<file path="src/rtl/exec_ctrl_pkg.sv">
// Shared definitions for the issue/execute controller: opcodes, FSM states, field widths.
// Optional CMP opcode is enabled in exec_alu by EXEC_CTRL_CMP_EN.
package exec_ctrl_pkg;

   localparam int OPC_W = 4;

   localparam logic [OPC_W-1:0] OP_NOP = 4'h0;
   localparam logic [OPC_W-1:0] OP_ADD = 4'h1;
   localparam logic [OPC_W-1:0] OP_SUB = 4'h2;
   localparam logic [OPC_W-1:0] OP_AND = 4'h3;
   localparam logic [OPC_W-1:0] OP_OR  = 4'h4;
   localparam logic [OPC_W-1:0] OP_XOR = 4'h5;
   localparam logic [OPC_W-1:0] OP_SHL = 4'h6;
   localparam logic [OPC_W-1:0] OP_SHR = 4'h7;
   localparam logic [OPC_W-1:0] OP_LDI = 4'h8;
   localparam logic [OPC_W-1:0] OP_MOV = 4'h9;
   localparam logic [OPC_W-1:0] OP_CMP = 4'hA;

   typedef enum logic [1:0] {
      IDLE = 2'd0,
      READ = 2'd1,
      EXEC = 2'd2
   } state_t;

endpackage

</file>
<file path="src/rtl/exec_alu.sv">
// Combinational ALU for exec_ctrl: result, carry/borrow and per-opcode control qualifiers.
// EXEC_CTRL_CMP_EN adds opcode 0xA (CMP); otherwise 0xA decodes as illegal.
module exec_alu
   import exec_ctrl_pkg::*;
#(
   parameter int DATA_WIDTH = 8,
   parameter int IMM_WIDTH  = 8
) (
   input  logic [OPC_W-1:0]      opcode,
   input  logic [DATA_WIDTH-1:0] a,
   input  logic [DATA_WIDTH-1:0] b,
   input  logic [IMM_WIDTH-1:0]  imm,
   output logic [DATA_WIDTH-1:0] result,
   output logic                  carry,
   output logic                  writes_rd,
   output logic                  updates_flags,
   output logic                  illegal
);

   localparam int SH_W = (DATA_WIDTH > 1) ? $clog2(DATA_WIDTH) : 1;

   logic [DATA_WIDTH:0]   sum;
   logic [DATA_WIDTH-1:0] diff;
   logic [DATA_WIDTH-1:0] imm_res;
   logic [SH_W-1:0]       shamt;

   assign sum   = {1'b0, a} + {1'b0, b};
   assign diff  = a - b;
   assign shamt = b[SH_W-1:0];

   // Immediate is zero-extended or truncated to the datapath width.
   always_comb begin
      imm_res = '0;
      for (int i = 0; i < DATA_WIDTH && i < IMM_WIDTH; i++) imm_res[i] = imm[i];
   end

   always_comb begin
      result        = '0;
      carry         = 1'b0;
      writes_rd     = 1'b1;
      updates_flags = 1'b0;
      illegal       = 1'b0;
      case (opcode)
         OP_NOP: writes_rd = 1'b0;
         OP_ADD: begin
            result        = sum[DATA_WIDTH-1:0];
            carry         = sum[DATA_WIDTH];
            updates_flags = 1'b1;
         end
         OP_SUB: begin
            result        = diff;
            carry         = (a < b);
            updates_flags = 1'b1;
         end
         OP_AND: begin result = a & b;        updates_flags = 1'b1; end
         OP_OR:  begin result = a | b;        updates_flags = 1'b1; end
         OP_XOR: begin result = a ^ b;        updates_flags = 1'b1; end
         OP_SHL: begin result = a << shamt;   updates_flags = 1'b1; end
         OP_SHR: begin result = a >> shamt;   updates_flags = 1'b1; end
         OP_LDI: result = imm_res;
         OP_MOV: result = a;
`ifdef EXEC_CTRL_CMP_EN
         OP_CMP: begin
            result        = diff;
            carry         = (a < b);
            writes_rd     = 1'b0;
            updates_flags = 1'b1;
         end
`endif
         default: begin
            writes_rd = 1'b0;
            illegal   = 1'b1;
         end
      endcase
   end

endmodule

</file>
<file path="src/rtl/exec_ctrl.sv">
// Two-phase issue/execute controller around the GPR file: READ drives read addresses,
// EXEC consumes registered operands and writes back. Optional CMP via EXEC_CTRL_CMP_EN.
module exec_ctrl
   import exec_ctrl_pkg::*;
#(
   parameter int DATA_WIDTH    = 8,
   parameter int REG_FILE_SIZE = 16,
   parameter int ADDR_WIDTH    = $clog2(REG_FILE_SIZE),
   parameter int INSTR_WIDTH   = OPC_W + 3*ADDR_WIDTH
) (
   input  logic                   clk,
   input  logic                   reset,
   input  logic                   instr_valid,
   output logic                   instr_ready,
   input  logic [INSTR_WIDTH-1:0] instr,
   output logic [ADDR_WIDTH-1:0]  rf_addr_a,
   output logic [ADDR_WIDTH-1:0]  rf_addr_b,
   input  logic [DATA_WIDTH-1:0]  rf_operand_a,
   input  logic [DATA_WIDTH-1:0]  rf_operand_b,
   output logic                   rf_wen,
   output logic [ADDR_WIDTH-1:0]  rf_addr_write,
   output logic [DATA_WIDTH-1:0]  rf_data_in,
   output logic                   res_valid,
   output logic [DATA_WIDTH-1:0]  res_data,
   output logic                   flag_z,
   output logic                   flag_c,
   output logic                   illegal
);

   state_t                 state, state_nxt;
   logic                   load;
   logic                   exec_cyc;
   logic [INSTR_WIDTH-1:0] instr_q;
   logic [OPC_W-1:0]       opcode;
   logic [ADDR_WIDTH-1:0]  rd, rs1, rs2;

   logic [DATA_WIDTH-1:0]  alu_result;
   logic                   alu_carry;
   logic                   alu_writes;
   logic                   alu_upd;
   logic                   alu_illegal;

   assign opcode = instr_q[INSTR_WIDTH-1 -: OPC_W];
   assign rd     = instr_q[3*ADDR_WIDTH-1 -: ADDR_WIDTH];
   assign rs1    = instr_q[2*ADDR_WIDTH-1 -: ADDR_WIDTH];
   assign rs2    = instr_q[ADDR_WIDTH-1:0];

   exec_alu #(
      .DATA_WIDTH (DATA_WIDTH),
      .IMM_WIDTH  (2*ADDR_WIDTH)
   ) u_alu (
      .opcode        (opcode),
      .a             (rf_operand_a),
      .b             (rf_operand_b),
      .imm           ({rs1, rs2}),
      .result        (alu_result),
      .carry         (alu_carry),
      .writes_rd     (alu_writes),
      .updates_flags (alu_upd),
      .illegal       (alu_illegal)
   );

   always_ff @(posedge clk) begin
      if (reset) state <= IDLE;
      else       state <= state_nxt;
   end

   // EXEC also accepts so back-to-back issue sustains one instruction per two cycles.
   always_comb begin
      state_nxt   = state;
      instr_ready = 1'b0;
      load        = 1'b0;
      case (state)
         IDLE: begin
            instr_ready = 1'b1;
            if (instr_valid) begin
               load      = 1'b1;
               state_nxt = READ;
            end
         end
         READ: state_nxt = EXEC;
         EXEC: begin
            instr_ready = 1'b1;
            load        = instr_valid;
            state_nxt   = instr_valid ? READ : IDLE;
         end
         default: state_nxt = IDLE;
      endcase
   end

   // Read addresses come straight from the latched word; reset clears it, so they idle at 0.
   assign rf_addr_a = rs1;
   assign rf_addr_b = rs2;

   // Reset in EXEC suppresses the write so an aborted instruction never reaches the GPRs.
   assign exec_cyc      = (state == EXEC) && !reset;
   assign rf_wen        = exec_cyc && alu_writes;
   assign rf_addr_write = exec_cyc ? rd : '0;
   assign rf_data_in    = exec_cyc ? alu_result : '0;

   always_ff @(posedge clk) begin
      if (reset) begin
         instr_q   <= '0;
         res_valid <= 1'b0;
         res_data  <= '0;
         flag_z    <= 1'b0;
         flag_c    <= 1'b0;
         illegal   <= 1'b0;
      end else begin
         if (load) instr_q <= instr;
         res_valid <= (state == EXEC);
         illegal   <= (state == EXEC) && alu_illegal;
         if (state == EXEC) begin
            res_data <= alu_result;
            if (alu_upd) begin
               flag_z <= (alu_result == '0);
               flag_c <= alu_carry;
            end
         end
      end
   end

endmodule

</file>
<file path="config.mk">
export PLATFORM = ihp-sg13g2
export DESIGN_NAME = exec_ctrl
export DESIGN_NICKNAME = d
export VERILOG_FILES = /design/src/rtl/exec_ctrl_pkg.sv /design/src/rtl/exec_alu.sv /design/src/rtl/exec_ctrl.sv
export SDC_FILE = /design/constraint.sdc
export NUM_CORES = 1
export LEC_CHECK = 0
export BUFFER_PORTS_ARGS = -buffer_cell sg13g2_buf_4
export CORE_ASPECT_RATIO = 1.5
export CORE_MARGIN = 30
export CORE_UTILIZATION = 50
export CTS_BUF_LIST = sg13g2_buf_8
export DETAILED_ROUTE_END_ITERATION = 6
export GPL_ROUTABILITY_DRIVEN = 0
export PLACE_DENSITY = 0.81
export REMOVE_ABC_BUFFERS = 1
export SLEW_MARGIN = 20
export SYNTH_ARGS = -nofsm -noshare
export SYNTH_HDL_FRONTEND = slang
export SYNTH_HIERARCHICAL = 1
export SYNTH_SLANG_ARGS = --single-unit
</file>
<file path="constraint.sdc">
create_clock -name clk -period 1.7 [get_ports clk]
set_input_delay 0.17 -clock clk [delete_from_list [all_inputs] [get_ports clk]]
set_output_delay 0.17 -clock clk [all_outputs]
set_load 0.01 [all_outputs]
</file>
==> results by group, run 1 <==
Status
  – Result of the run: finished, violations left
  – Violations in the final reports: negative setup slack

Synth
  – Synth Cell Area: 5700 um^2
  – Post-synth cell types: 35
  – Avg Cell Area, Syn: ~12 um^2
  – Seq cells post-synth: 30
  – Most used flip-flop cell after synthesis: dfrbpq_1
  – Sequential fraction of the synthesis area: 0.258
  – Post-synthesis instance total: 460
  – Yosys warnings: 4

Timing
  – Final hold viol count: 0
  – Number of max-fanout violations in the final report: 0
  – Final period utilization: 1.00
  – Maximum clock frequency: 587 MHz
  – Clock Skew: 3.17 ps
  – Min cycle time layout: between 1500 and 2000 ps
  – Total Neg Setup Slack: -2.13 ps
  – Measured slew at the worst slew-check pin: 242 ps
  – Headroom to the max-slew limit: 0.904
  – RSZ-0062 raised after global routing: true
  – Endpoints failing setup: 1
  – Final Worst Setup Slack: -2.13 ps
  – Final number of max-transition violations: 0

Power and ir drop
  – Worst supply voltage drop on vdd: around 0.0053 V
  – Pwr per Cell Area: 277 nW/um^2
  – Leakage power total: 270 nW

Global routing
  – Number of antenna violations at the first check in global routing: 0
  – Global router's overall resource usage: 0.0790
  – Via count of the first global-routing pass: approximately 3800
  – Pin count of the biggest net entering global routing: 9
  – Remaining global-route overflow: 0
  – Global-route wire length before repair: 25.4 mm

Setup path
  – Nature of the critical path endpoint: output pin
  – CP cell instances: nand2b_1, buf_2, nor3_2, buf_8, a22oi_1, nand3_1, a221oi_1, nand4_1, and2_1, buf_4
  – Buffer and inverter count on the worst path: 3
  – Start-to-end type of the worst setup path: reg2out
  – Worst-path cell with the longest stage delay: dfrbpq_2
  – Worst setup path start: instr_q[12]
  – Data arrival time of the critical path: 1530 ps
  – Top cell family by delay on the critical path: simple AND/OR/NAND/NOR gates
  – Max Fanout on Critical Path: 8
  – Required time of the critical path: 1530 ps
  – Worst flop-to-flop path startpoint: instr_q[12]
  – Stage delay of the slowest cell on the critical path: 220 ps
  – Startpoint types: register

Clock network
  – Library cell used as clock root buffer: buf_8
  – Num CTS Buffers: 9
  – Sinks on Clock Net: 30
  – Number of hold buffers added after cts: 0
  – Clock-pin transition on the worst setup and hold timing paths: approximately 20 ps
  – H-tree levels: 3
  – Maximum buffer depth of the clock tree: 2
  – Clk Latency, worst-skew pair: between 150 and 200 ps
  – Clock tree from TritonCTS: done

Place
  – Post-place instance area: 7280 um^2
  – Final HPWL DP: 13.9 mm
  – Worst setup timing slack at the placement stage: -68.2 ps
  – Input/output buffers: 68

Worst hold path
  – Hold path startpoint: reset
  – Path type of the worst min-delay path: in2reg

Route
  – Routed WL: 16.8 mm
  – Number of violations reported at the end of detailed-routing iteration 0: around 330
  – Final routed DRC violation total: 0
  – Routed length per placed instance: 26.5 um
  – Drt pass-1 iters: 4
  – Total number of vias: 4039
  – Via density: 6.37
  – Number of nets still failing antenna checks after routing: 0

Die
  – Total Die Area: 28100 um^2
  – Total number of tap cells: 0
  – Boundary Pins: 69
  – Core area: 11200 um^2
  – Num rows: 34
  – Chip Width: 147 um
  – Die span in y: 191 um
  – Starting density of the core: 0.510

Final layout
  – Fraction of final layout cells with drive strength greater than 1: 0.208
  – Cell area after layout: 7770 um^2
  – Diodes inserted: 0
  – P&R area growth vs syn: 36.3%
  – Layout net count: 669

Flow run
  – Count of max-cap constraint violations: 0
==> layout make-up <==
cell class | count | area [um^2]
clock buffer | 9 | 212
inverter | 14 | 76.2
multi-input combinational | 376 | 3860
clock inverter | 2 | 10.9
timing repair buffer | 173 | 1910
fill | 541 | 3400
sequential | 30 | 1480
tie | 30 | 218
==> power breakdown <==
| part | internal, W | switching, W | total [W] |
|---|---|---|---|
| logic | 0.000258 | 0.000294 | 0.000552 |
| clock network | 0.000390 | 0.000199 | 0.000590 |
| registers | 0.000992 | 0.0000184 | 0.00101 |
==> state kept, by name, indices dropped and copies added, names as in the netlist <==
name and flops:
res_data 8, illegal 1, res_valid 1, flag_z 1, instr_q 16, state 2
flag_c 1
==> synth_stat cells, types with 2 or more instances <==
library cell	number	area, um^2
xnor2_1	3	43.5
nand2_1	75	544
a21oi_1	45	408
dfrbpq_1	30	1470
or2_1	5	45.4
xor2_1	6	87.1
and3_1	5	63.5
nand3b_1	6	76.2
o21ai_1	32	290
mux2_1	12	218
nor2b_1	18	163
a21o_2	2	29.0
a22oi_1	19	206
buf_1	29	210
nor2b_2	4	50.8
nor3_2	2	32.7
and4_1	3	43.5
a221oi_1	10	145
mux4_1	6	229
inv_1	14	76.2
nor2_1	26	189
nand2b_1	12	109
nor3_1	17	154
buf_8	2	47.2
nor4_1	4	43.5
buf_2	8	72.6
nand4_1	10	109
nand3_1	16	145
and2_1	26	236
a21o_1	8	102
==> routing by layer <==
layer	routed length (um)	GRT usage
Metal5	4	0
Metal4	2160	0.0103
Metal3	5990	0.0978
Metal2	8660	0.224
==> worst paths after layout <==
kind              endpoint  slack (ps)  cells past startpoint
max          rf_data_in[6]          -2                     10
min             instr_q[8]         150                      2
max reg2reg         flag_z          30                     12
min reg2reg     instr_q[8]         300                      2
==> cells by family after synthesis <==
group	after synthesis	synth area share
simple gates	232	0.359
buf+inv	53	0.0713
other cells	1	0.00127
mux	18	0.0783
xor+xnor	9	0.0229
flops	30	0.258
compound gates	117	0.210
==> placed cells by master, fill, tap and decap left out, types with 8 or more instances in the layout <==
master,instances
buf_1,75
buf_4,74
nand2_1,73
a21oi_1,45
o21ai_1,32
tiehi,30
dfrbpq_1,26
and2_1,25
nor2_1,24
buf_2,19
a22oi_1,19
nor2b_1,18
inv_1,16
nand3_1,16
nor3_1,15
buf_8,14
mux2_1,12
nand2b_1,11
a221oi_1,10
nand4_1,10
a21o_1,8
==> timing repair <==
item,CTS,global route
endpoints found under the setup margin,9,9
pin swaps,5,6
setup buffers,7,13
gates resized for setup,11,17
==> stage by stage <==
step	hold WS [ps]	utilization	instances	total power [W]
final	148	0.696	634	0.00215
after CTS	143	0.681	621	0.00213
after detailed placement	296	0.652	603	0.00152
after floorplan	223	-	450	0.00127
after global routing	141	0.696	634	0.00224
after global placement	283	0.652	603	0.00151
No activity file was read; power rests on OpenSTA's default activity.
==> inputs of run 2 (changes only) <==
--- a/config.mk
+++ b/config.mk
@@ -6,8 +6,7 @@
 export NUM_CORES = 1
 export LEC_CHECK = 0
 export BUFFER_PORTS_ARGS = -buffer_cell sg13g2_buf_4
-export CORE_ASPECT_RATIO = 1.5
-export CORE_MARGIN = 30
+export CORE_MARGIN = 20
 export CORE_UTILIZATION = 50
 export CTS_BUF_LIST = sg13g2_buf_8
 export DETAILED_ROUTE_END_ITERATION = 6
@@ -19,3 +18,4 @@
 export SYNTH_HDL_FRONTEND = slang
 export SYNTH_HIERARCHICAL = 1
 export SYNTH_SLANG_ARGS = --single-unit
+export TNS_END_PERCENT = 50
==> results by group, run 2 (same netlist as run 1, synthesis figures left out) <==
Power and ir drop
  – Switching share of power: 0.237 (-0.000523)
  – Worst supply voltage drop on vdd: 0.00490 V (-8.3%)
  – Leakage power total: 250 nW (-7.6%)
  – Logic pwr share: 0.248 (-0.008)
  – Proportion of power drawn by the clock network: 0.280 (+0.006)
  – Internal power: 0.00163 W (-0.52%)
  – Pwr per Cell Area: 279 nW/um^2 (+0.65%)
  – Switching Power: 0.000508 W (-0.81%)
  – Total power of the final layout: 0.00214 W (-0.59%)
  – Reg power frac: 0.472 (+0.002)

Setup path
  – Start-to-end type of the worst setup path: reg2out
  – Max Fanout on Critical Path: 8 (unchanged)
  – Flop2flop setup slack: 40 ps (about the same)
  – Worst flop-to-flop path startpoint: instr_q[12]
  – Logic depth of the worst register-to-register path: 11 (-1)
  – Startpoint types: register
  – Nature of the critical path endpoint: output pin
  – Worst setup path start: instr_q[14]
  – Required time of the critical path: 1530 ps (about the same)
  – Critical register-to-register path endpoint: flag_z
  – Data arrival time of the critical path: 1530 ps (about the same)
  – Capture point of the critical path: rf_data_in[3]

Timing
  – Final hold viol count: 0 (unchanged)
  – Min cycle time layout: 1700 ps (-5.34 ps)
  – Worst hold slack across all endpoints: 150 ps (+1.53 ps)
  – Number of max-fanout violations in the final report: 0 (unchanged)
  – RSZ-0062 raised after global routing: true
  – Headroom to the max-slew limit: 0.905 (+0.000927)
  – Maximum clock frequency: 589 MHz (+0.31%)
  – Measured slew at the worst slew-check pin: 239 ps (-2.32 ps)
  – Clock Skew: 1.75 ps (-1.42 ps)
  – Final period utilization: 0.998 (-0.00314)
  – Final number of max-transition violations: 0 (unchanged)
  – Final Worst Setup Slack: 3.20 ps (+5.34 ps)
  – Endpoints failing setup: 0 (-1)

Route
  – Metal4 routed wirelength: 798 um (-63%)
  – Routed length per placed instance: 24.6 um (-7.2%)
  – Metal3 wire len: 6.45 mm (+7.8%)
  – Total number of vias: 3919 (-3.0%)
  – Drt pass-1 iters: 5 (+1)
  – Number of violations reported at the end of detailed-routing iteration 0: 340 (+2.7%)
  – Via density: 6.31 (-0.94%)
  – Number of nets still failing antenna checks after routing: 0 (unchanged)
  – Metal2 wire length: 8.04 mm (-7.2%)
  – Final routed DRC violation total: 0 (unchanged)
  – Routed WL: 15.3 mm (-9.1%)

Clock network
  – Maximum buffer depth of the clock tree: 2 (unchanged)
  – Clk Latency, worst-skew pair: 160 ps (about the same)
  – Clock tree from TritonCTS: done
  – H-tree levels: 3 (unchanged)
  – Library cell used as clock root buffer: buf_8
  – Sinks on Clock Net: 30 (unchanged)
  – Number of hold buffers added after cts: 0 (unchanged)
  – Clock-pin transition on the worst setup and hold timing paths: 30 ps (about the same)
  – Num CTS Buffers: 9 (unchanged)

Die
  – Total Die Area: 21500 um^2 (-23%)
  – Num rows: 27 (-21%)
  – Die span in y: 147 um (-23%)
  – Chip Width: 147 um (-0.28%)
  – Core area: 10900 um^2 (-2.6%)
  – Boundary Pins: 69 (unchanged)
  – Starting density of the core: 0.524 (+0.0136)
  – Total number of tap cells: 0 (unchanged)

Global routing
  – Global-route Metal2 utilization: 0.249 (+0.0252)
  – Pin count of the biggest net entering global routing: 9 (unchanged)
  – Remaining global-route overflow: 0 (unchanged)
  – GRT Metal4 Usage: 0 (-0.0103)
  – Most used routing layer: Metal2
  – Number of antenna violations at the first check in global routing: 0 (unchanged)
  – Via count of the first global-routing pass: 3682 (-2.0%)
  – Global router's overall resource usage: 0.0936 (+0.0146)
  – Global-route wire length before repair: 23.6 mm (-7.1%)
  – Metal3 Resource Use GR: 0.139 (+0.0413)

Final layout
  – Layout net count: 656 (-1.9%)
  – Fraction of final layout cells with drive strength greater than 1: 0.193 (-0.0150)
  – Largest registers ranked by flip-flop count: instr_q x16, res_data x8, state x2
  – Utilization after layout: 0.705 (+0.00973)
  – P&R area growth vs syn: 34.6%
  – Most frequent standard cell in the layout excluding fill and tap cells: buf_1
  – Most flops, register: instr_q
  – Max FFs per register: 16 (unchanged)
  – Diodes inserted: 0 (unchanged)
  – Cell area after layout: 7670 um^2 (-1.2%)
  – Commonest cells after routing, fill and taps aside: 75 x buf_1, 73 x nand2_1, 71 x buf_4

Flow run
  – Count of max-cap constraint violations: 0 (unchanged)

Place
  – Input/output buffers: 68 (unchanged)
  – Final HPWL DP: 12.4 mm (-11%)
  – Worst setup timing slack at the placement stage: 33.3 ps (+102 ps)
  – Post-place instance area: 7160 um^2 (-1.6%)

Worst hold path
  – Path type of the worst min-delay path: in2reg

Status
  – Result of the run: complete, no violations
[run 2: stage by stage]
stage / std cells / setup TNS, ps
global placement: 591 / 0
finish: 621 / 0
CTS: 603 / -5.23
floorplan: 450 / -3.97
global route: 621 / -303
detailed placement: 591 / 0
[run 2: cell type report]
| class | count | area (um^2) |
|---|---|---|
| multi-input combinational | 376 | 3860 |
| sequential | 30 | 1480 |
| timing repair buffer | 160 | 1820 |
| clock inverter | 2 | 10.9 |
| clock buffer | 9 | 212 |
| tie | 30 | 218 |
| fill | 552 | 3200 |
| inverter | 14 | 76.2 |
[run 2: timing repair]
item / 4_1_cts / 5_1_grt
pin swaps: 3 / 9
setup endpoints to repair: 6 / 9
setup buffers: 1 / 18
resized for setup: 11 / 16
gates cloned: 0 / 0
[run 2: power groups by stage]
stage | Combinational [W] | Sequential, W | Clock, W
floorplan | 0.000248 | 0.00102 | 0
global placement | 0.000473 | 0.00101 | 0
detailed placement | 0.000486 | 0.00101 | 0
CTS | 0.000491 | 0.00101 | 0.000606
global route | 0.000571 | 0.00101 | 0.000639
finish | 0.000530 | 0.00101 | 0.000600
[run 2: how the worst min path moves through the flow]
| stage | from | to | slack [ps] | cells after the start |
|---|---|---|---|---|
| after floorplan | reset | flag_c | 220 | 1 |
| after global placement | instr_q[10] | instr_q[10] | 280 | 2 |
| after detailed placement | instr_q[11] | instr_q[11] | 290 | 2 |
| after CTS | reset | instr_q[10] | 140 | 2 |
| after global routing | reset | instr_q[10] | 140 | 2 |
| final | reset | instr_q[10] | 150 | 2 |
[run 2: critical path, stage by stage, from the launching register on]
cell	delay, ps
dfrbpq_2	230
buf_2	130
nand2_2	70
nor3_2	130
buf_2	140
a22oi_1	80
and4_1	120
o21ai_1	50
a21o_1	130
buf_1	90
and2_1	90
buf_4	90
[run 2: routing by layer]
metal | vias up | share of wire
Metal1 | 1932 | -
Metal2 | 1813 | 0.53
Metal3 | 174 | 0.42
Metal4 | 0 | 0.052
Metal5 | - | 0
==> inputs of run 3 (changes only) <==
--- a/config.mk
+++ b/config.mk
@@ -11,11 +11,10 @@
 export CTS_BUF_LIST = sg13g2_buf_8
 export DETAILED_ROUTE_END_ITERATION = 6
 export GPL_ROUTABILITY_DRIVEN = 0
-export PLACE_DENSITY = 0.81
+export PLACE_DENSITY = 0.8
 export REMOVE_ABC_BUFFERS = 1
 export SLEW_MARGIN = 20
 export SYNTH_ARGS = -nofsm -noshare
 export SYNTH_HDL_FRONTEND = slang
-export SYNTH_HIERARCHICAL = 1
 export SYNTH_SLANG_ARGS = --single-unit
 export TNS_END_PERCENT = 50
==> results by group, run 3 <==
Timing
  – Measured slew at the worst slew-check pin: 302 ps (+62.8 ps)
  – Final hold viol count: 0 (unchanged)
  – Maximum clock frequency: 589 MHz (about the same)
  – Total Neg Setup Slack: 0 ps (unchanged)
  – Endpoints failing setup: 0 (unchanged)
  – Clock Skew: 1.49 ps (-0.259 ps)
  – Min cycle time layout: 1700 ps (+1.13 ps)
  – Final number of max-transition violations: 0 (unchanged)
  – Number of max-fanout violations in the final report: 0 (unchanged)
  – Headroom to the max-slew limit: 0.880 (-0.0250)
  – Final period utilization: 0.999 (about the same)
  – RSZ-0062 raised after global routing: true

Clock network
  – Sinks on Clock Net: 30 (unchanged)
  – H-tree levels: 3 (unchanged)
  – Maximum buffer depth of the clock tree: 2 (unchanged)
  – Library cell used as clock root buffer: buf_8
  – Clock-pin transition on the worst setup and hold timing paths: 20 ps (about the same)
  – Clk Latency, worst-skew pair: 170 ps (about the same)
  – Num CTS Buffers: 9 (unchanged)
  – Clock tree from TritonCTS: done
  – Number of hold buffers added after cts: 0 (unchanged)

Synth
  – Post-synthesis instance total: 463 (+0.65%)
  – Avg Cell Area, Syn: 12.9 um^2 (+4.2%)
  – Post-synth cell types: 38 (+8.6%)
  – Dominant cells by area after synthesis: dfrbpq_1 25%, nand2_1 6.3%, a21oi_1 5.3%
  – Dominant cell by count in the synthesized netlist: nand2_1
  – Synth Cell Area: 5970 um^2 (+4.8%)
  – Most used standard cells in the synthesized netlist: 52 x nand2_1, 35 x a21oi_1, 31 x o21ai_1, 30 x dfrbpq_1, 30 x nor2_1
  – Most used flip-flop cell after synthesis: dfrbpq_1
  – Seq cells post-synth: 30 (unchanged)
  – Yosys warnings: 1 (-3)
  – Share of the synthesized area in the top cell type: 0.246 (-0.0119)
  – Cell taking the most area after synthesis: dfrbpq_1
  – Sequential fraction of the synthesis area: 0.246 (-0.0119)

Power and ir drop
  – Leakage power total: 294 nW (+18%)
  – Worst supply voltage drop on vdd: 0.00468 V (-4.6%)
  – Pwr per Cell Area: 278 nW/um^2 (-0.24%)

Global routing
  – Most used routing layer: Metal2
  – Number of antenna violations at the first check in global routing: 0 (unchanged)
  – Global-route Metal2 utilization: 0.261 (+0.0118)
  – Pin count of the biggest net entering global routing: 9 (unchanged)
  – Global-route wire length before repair: 24.2 mm (+2.9%)
  – Remaining global-route overflow: 0 (unchanged)
  – GRT Metal4 Usage: 0.00463 (+0.00463)
  – Global router's overall resource usage: 0.0958 (+0.00216)
  – Metal3 Resource Use GR: 0.132 (-0.00692)
  – Via count of the first global-routing pass: 3773 (+2.5%)

Die
  – Chip Width: 149 um (+1.7%)
  – Starting density of the core: 0.518 (-0.00593)
  – Total number of tap cells: 0 (unchanged)
  – Boundary Pins: 69 (unchanged)
  – Die span in y: 149 um (+1.7%)
  – Num rows: 28 (+3.7%)
  – Total Die Area: 22300 um^2 (+3.5%)
  – Core area: 11500 um^2 (+6.0%)

Final layout
  – Most flops, register: instr_q
  – Diodes inserted: 0 (unchanged)
  – Max FFs per register: 16 (unchanged)
  – Commonest cells after routing, fill and taps aside: 73 x buf_4, 67 x buf_1, 51 x nand2_1
  – Most frequent standard cell in the layout excluding fill and tap cells: buf_4
  – Cell area after layout: 7690 um^2 (+0.24%)
  – P&R area growth vs syn: 28.7%
  – Combined area of the multi-input logic cells: 3860 um^2 (+0.14%)
  – Reg area: 1480 um^2 (unchanged)
  – Filler Cell Count: 591 (+7.1%)
  – Largest registers ranked by flip-flop count: instr_q x16, res_data x8, state x2
  – Layout net count: 648 (-1.2%)
  – Fraction of final layout cells with drive strength greater than 1: 0.220 (+0.0270)

Worst hold path
  – Depth of the worst hold-timing path: 2 (unchanged)
  – Path type of the worst min-delay path: in2reg
  – Hold path startpoint: reset
  – Min-Delay Endpoint: flag_c

Flow run
  – Count of max-cap constraint violations: 0 (unchanged)

Place
  – Input/output buffers: 68 (unchanged)
  – Final HPWL DP: 12.5 mm (+0.39%)
  – Post-place instance area: 7080 um^2 (-1.2%)

Setup path
  – Logic depth of the worst register-to-register path: 11 (unchanged)
  – Flop2flop setup slack: 2 ps (-40 ps)
  – Max Fanout on Critical Path: 5 (-3)
  – Critical register-to-register path endpoint: flag_z
  – Start-to-end type of the worst setup path: reg2reg
  – Worst flop-to-flop path startpoint: instr_q[15]
  – Data arrival time of the critical path: 1740 ps (+210 ps)
  – Startpoint types: register
  – Required time of the critical path: 1740 ps (+210 ps)
  – Nature of the critical path endpoint: register

Status
  – Result of the run: complete, no violations

Route
  – Via density: 6.70 (+6.2%)
  – Total number of vias: 4107 (+4.8%)
  – Number of nets still failing antenna checks after routing: 0 (unchanged)
  – Drt pass-1 iters: 5 (unchanged)
  – Routed WL: 16.1 mm (+5.2%)
  – Final routed DRC violation total: 0 (unchanged)
  – Routed length per placed instance: 26.2 um (+6.6%)
  – Number of violations reported at the end of detailed-routing iteration 0: 386 (+14%)
run 3: cell count changes in the layout (fill, tap and decap cells not counted), sizes merged, moves of 3 or more:
| cell | previous run | this run |
|---|---|---|
| a21oi | 46 | 36 |
| a21o | 10 | 21 |
| a221oi | 10 | 16 |
| nand3 | 16 | 19 |
| nor4 | 4 | 7 |
| xor2 | 6 | 2 |
| buf | 169 | 173 |
| a22oi | 19 | 16 |
| nand2 | 75 | 52 |
| and3 | 5 | 2 |
| xnor2 | 3 | 7 |
| nor2 | 27 | 33 |
| or3 | 1 | 4 |
| and2 | 26 | 21 |
run 3: how the worst max path moves through the flow:
stage	start	slack, ps	to
2_1_floorplan	instr_q[12]	260	flag_z
3_3_place_gp	rf_operand_b[0]	70	flag_z
3_5_place_dp	rf_operand_b[0]	-6	flag_z
4_1_cts	instr_q[12]	0.9	rf_data_in[5]
5_1_grt	instr_q[15]	-90	flag_z
6_report	instr_q[15]	2	flag_z
run 3: kinds of logic after synthesis:
family | after synthesis | share of synthesized area
simple gates | 217 | 0.325
compound gates | 120 | 0.216
buf+inv | 68 | 0.119
flops | 30 | 0.246
mux | 18 | 0.0714
xor+xnor | 9 | 0.0219
other cells | 1 | 0.00121
run 3: worst max-delay path: stages, from the launching register on:
cell and delay (ps):
dfrbpq_2 200, buf_2 100, nand2b_1 80, nor2_2 60, buf_1 110, buf_1 90, a221oi_1 190, and4_1 180
nand4_1 130, nor4_1 190, nand4_1 160, o21ai_1 90
run 3: layout make-up:
class | instances | share of cell area
clock inverter | 2 | 0.00142
inverter | 14 | 0.0111
sequential | 30 | 0.192
tie | 30 | 0.0283
timing repair buffer | 164 | 0.237
multi-input combinational | 364 | 0.503
clock buffer | 9 | 0.0276
run 3: power by group:
group	internal [W]	total [W]	switching (W)
logic	0.000245	0.000534	0.000289
clock network	0.000390	0.000597	0.000206
registers	0.000993	0.00101	0.0000162
total	0.00163	0.00214	0.000512
run 3: layer usage:
metal / part of all wire / vias to the layer above / wire (um)
Metal1: - / 1924 / -
Metal2: 0.51 / 1872 / 8140
Metal3: 0.39 / 303 / 6310
Metal4: 0.095 / 8 / 1540
Metal5: 0.0062 / - / 99
run 3: metrics by stage:
stage                     cells  hold WS [ps]  worst slack, ps  utilization  total power (W)
after CTS                   587           138            0.874        0.639          0.00209
after floorplan             438           223              260            -          0.00126
after detailed placement    572           248            -5.99        0.614          0.00149
final                       613           155             2.07        0.667          0.00214
after global placement      572           246             70.0        0.614          0.00147
after global routing        613           147            -92.2        0.667          0.00222
run 3: timing repair:
item,4_1_cts,5_1_grt
endpoints found under the setup margin,7,8
setup buffers,4,26
resized for setup,10,25
pin swaps,3,18
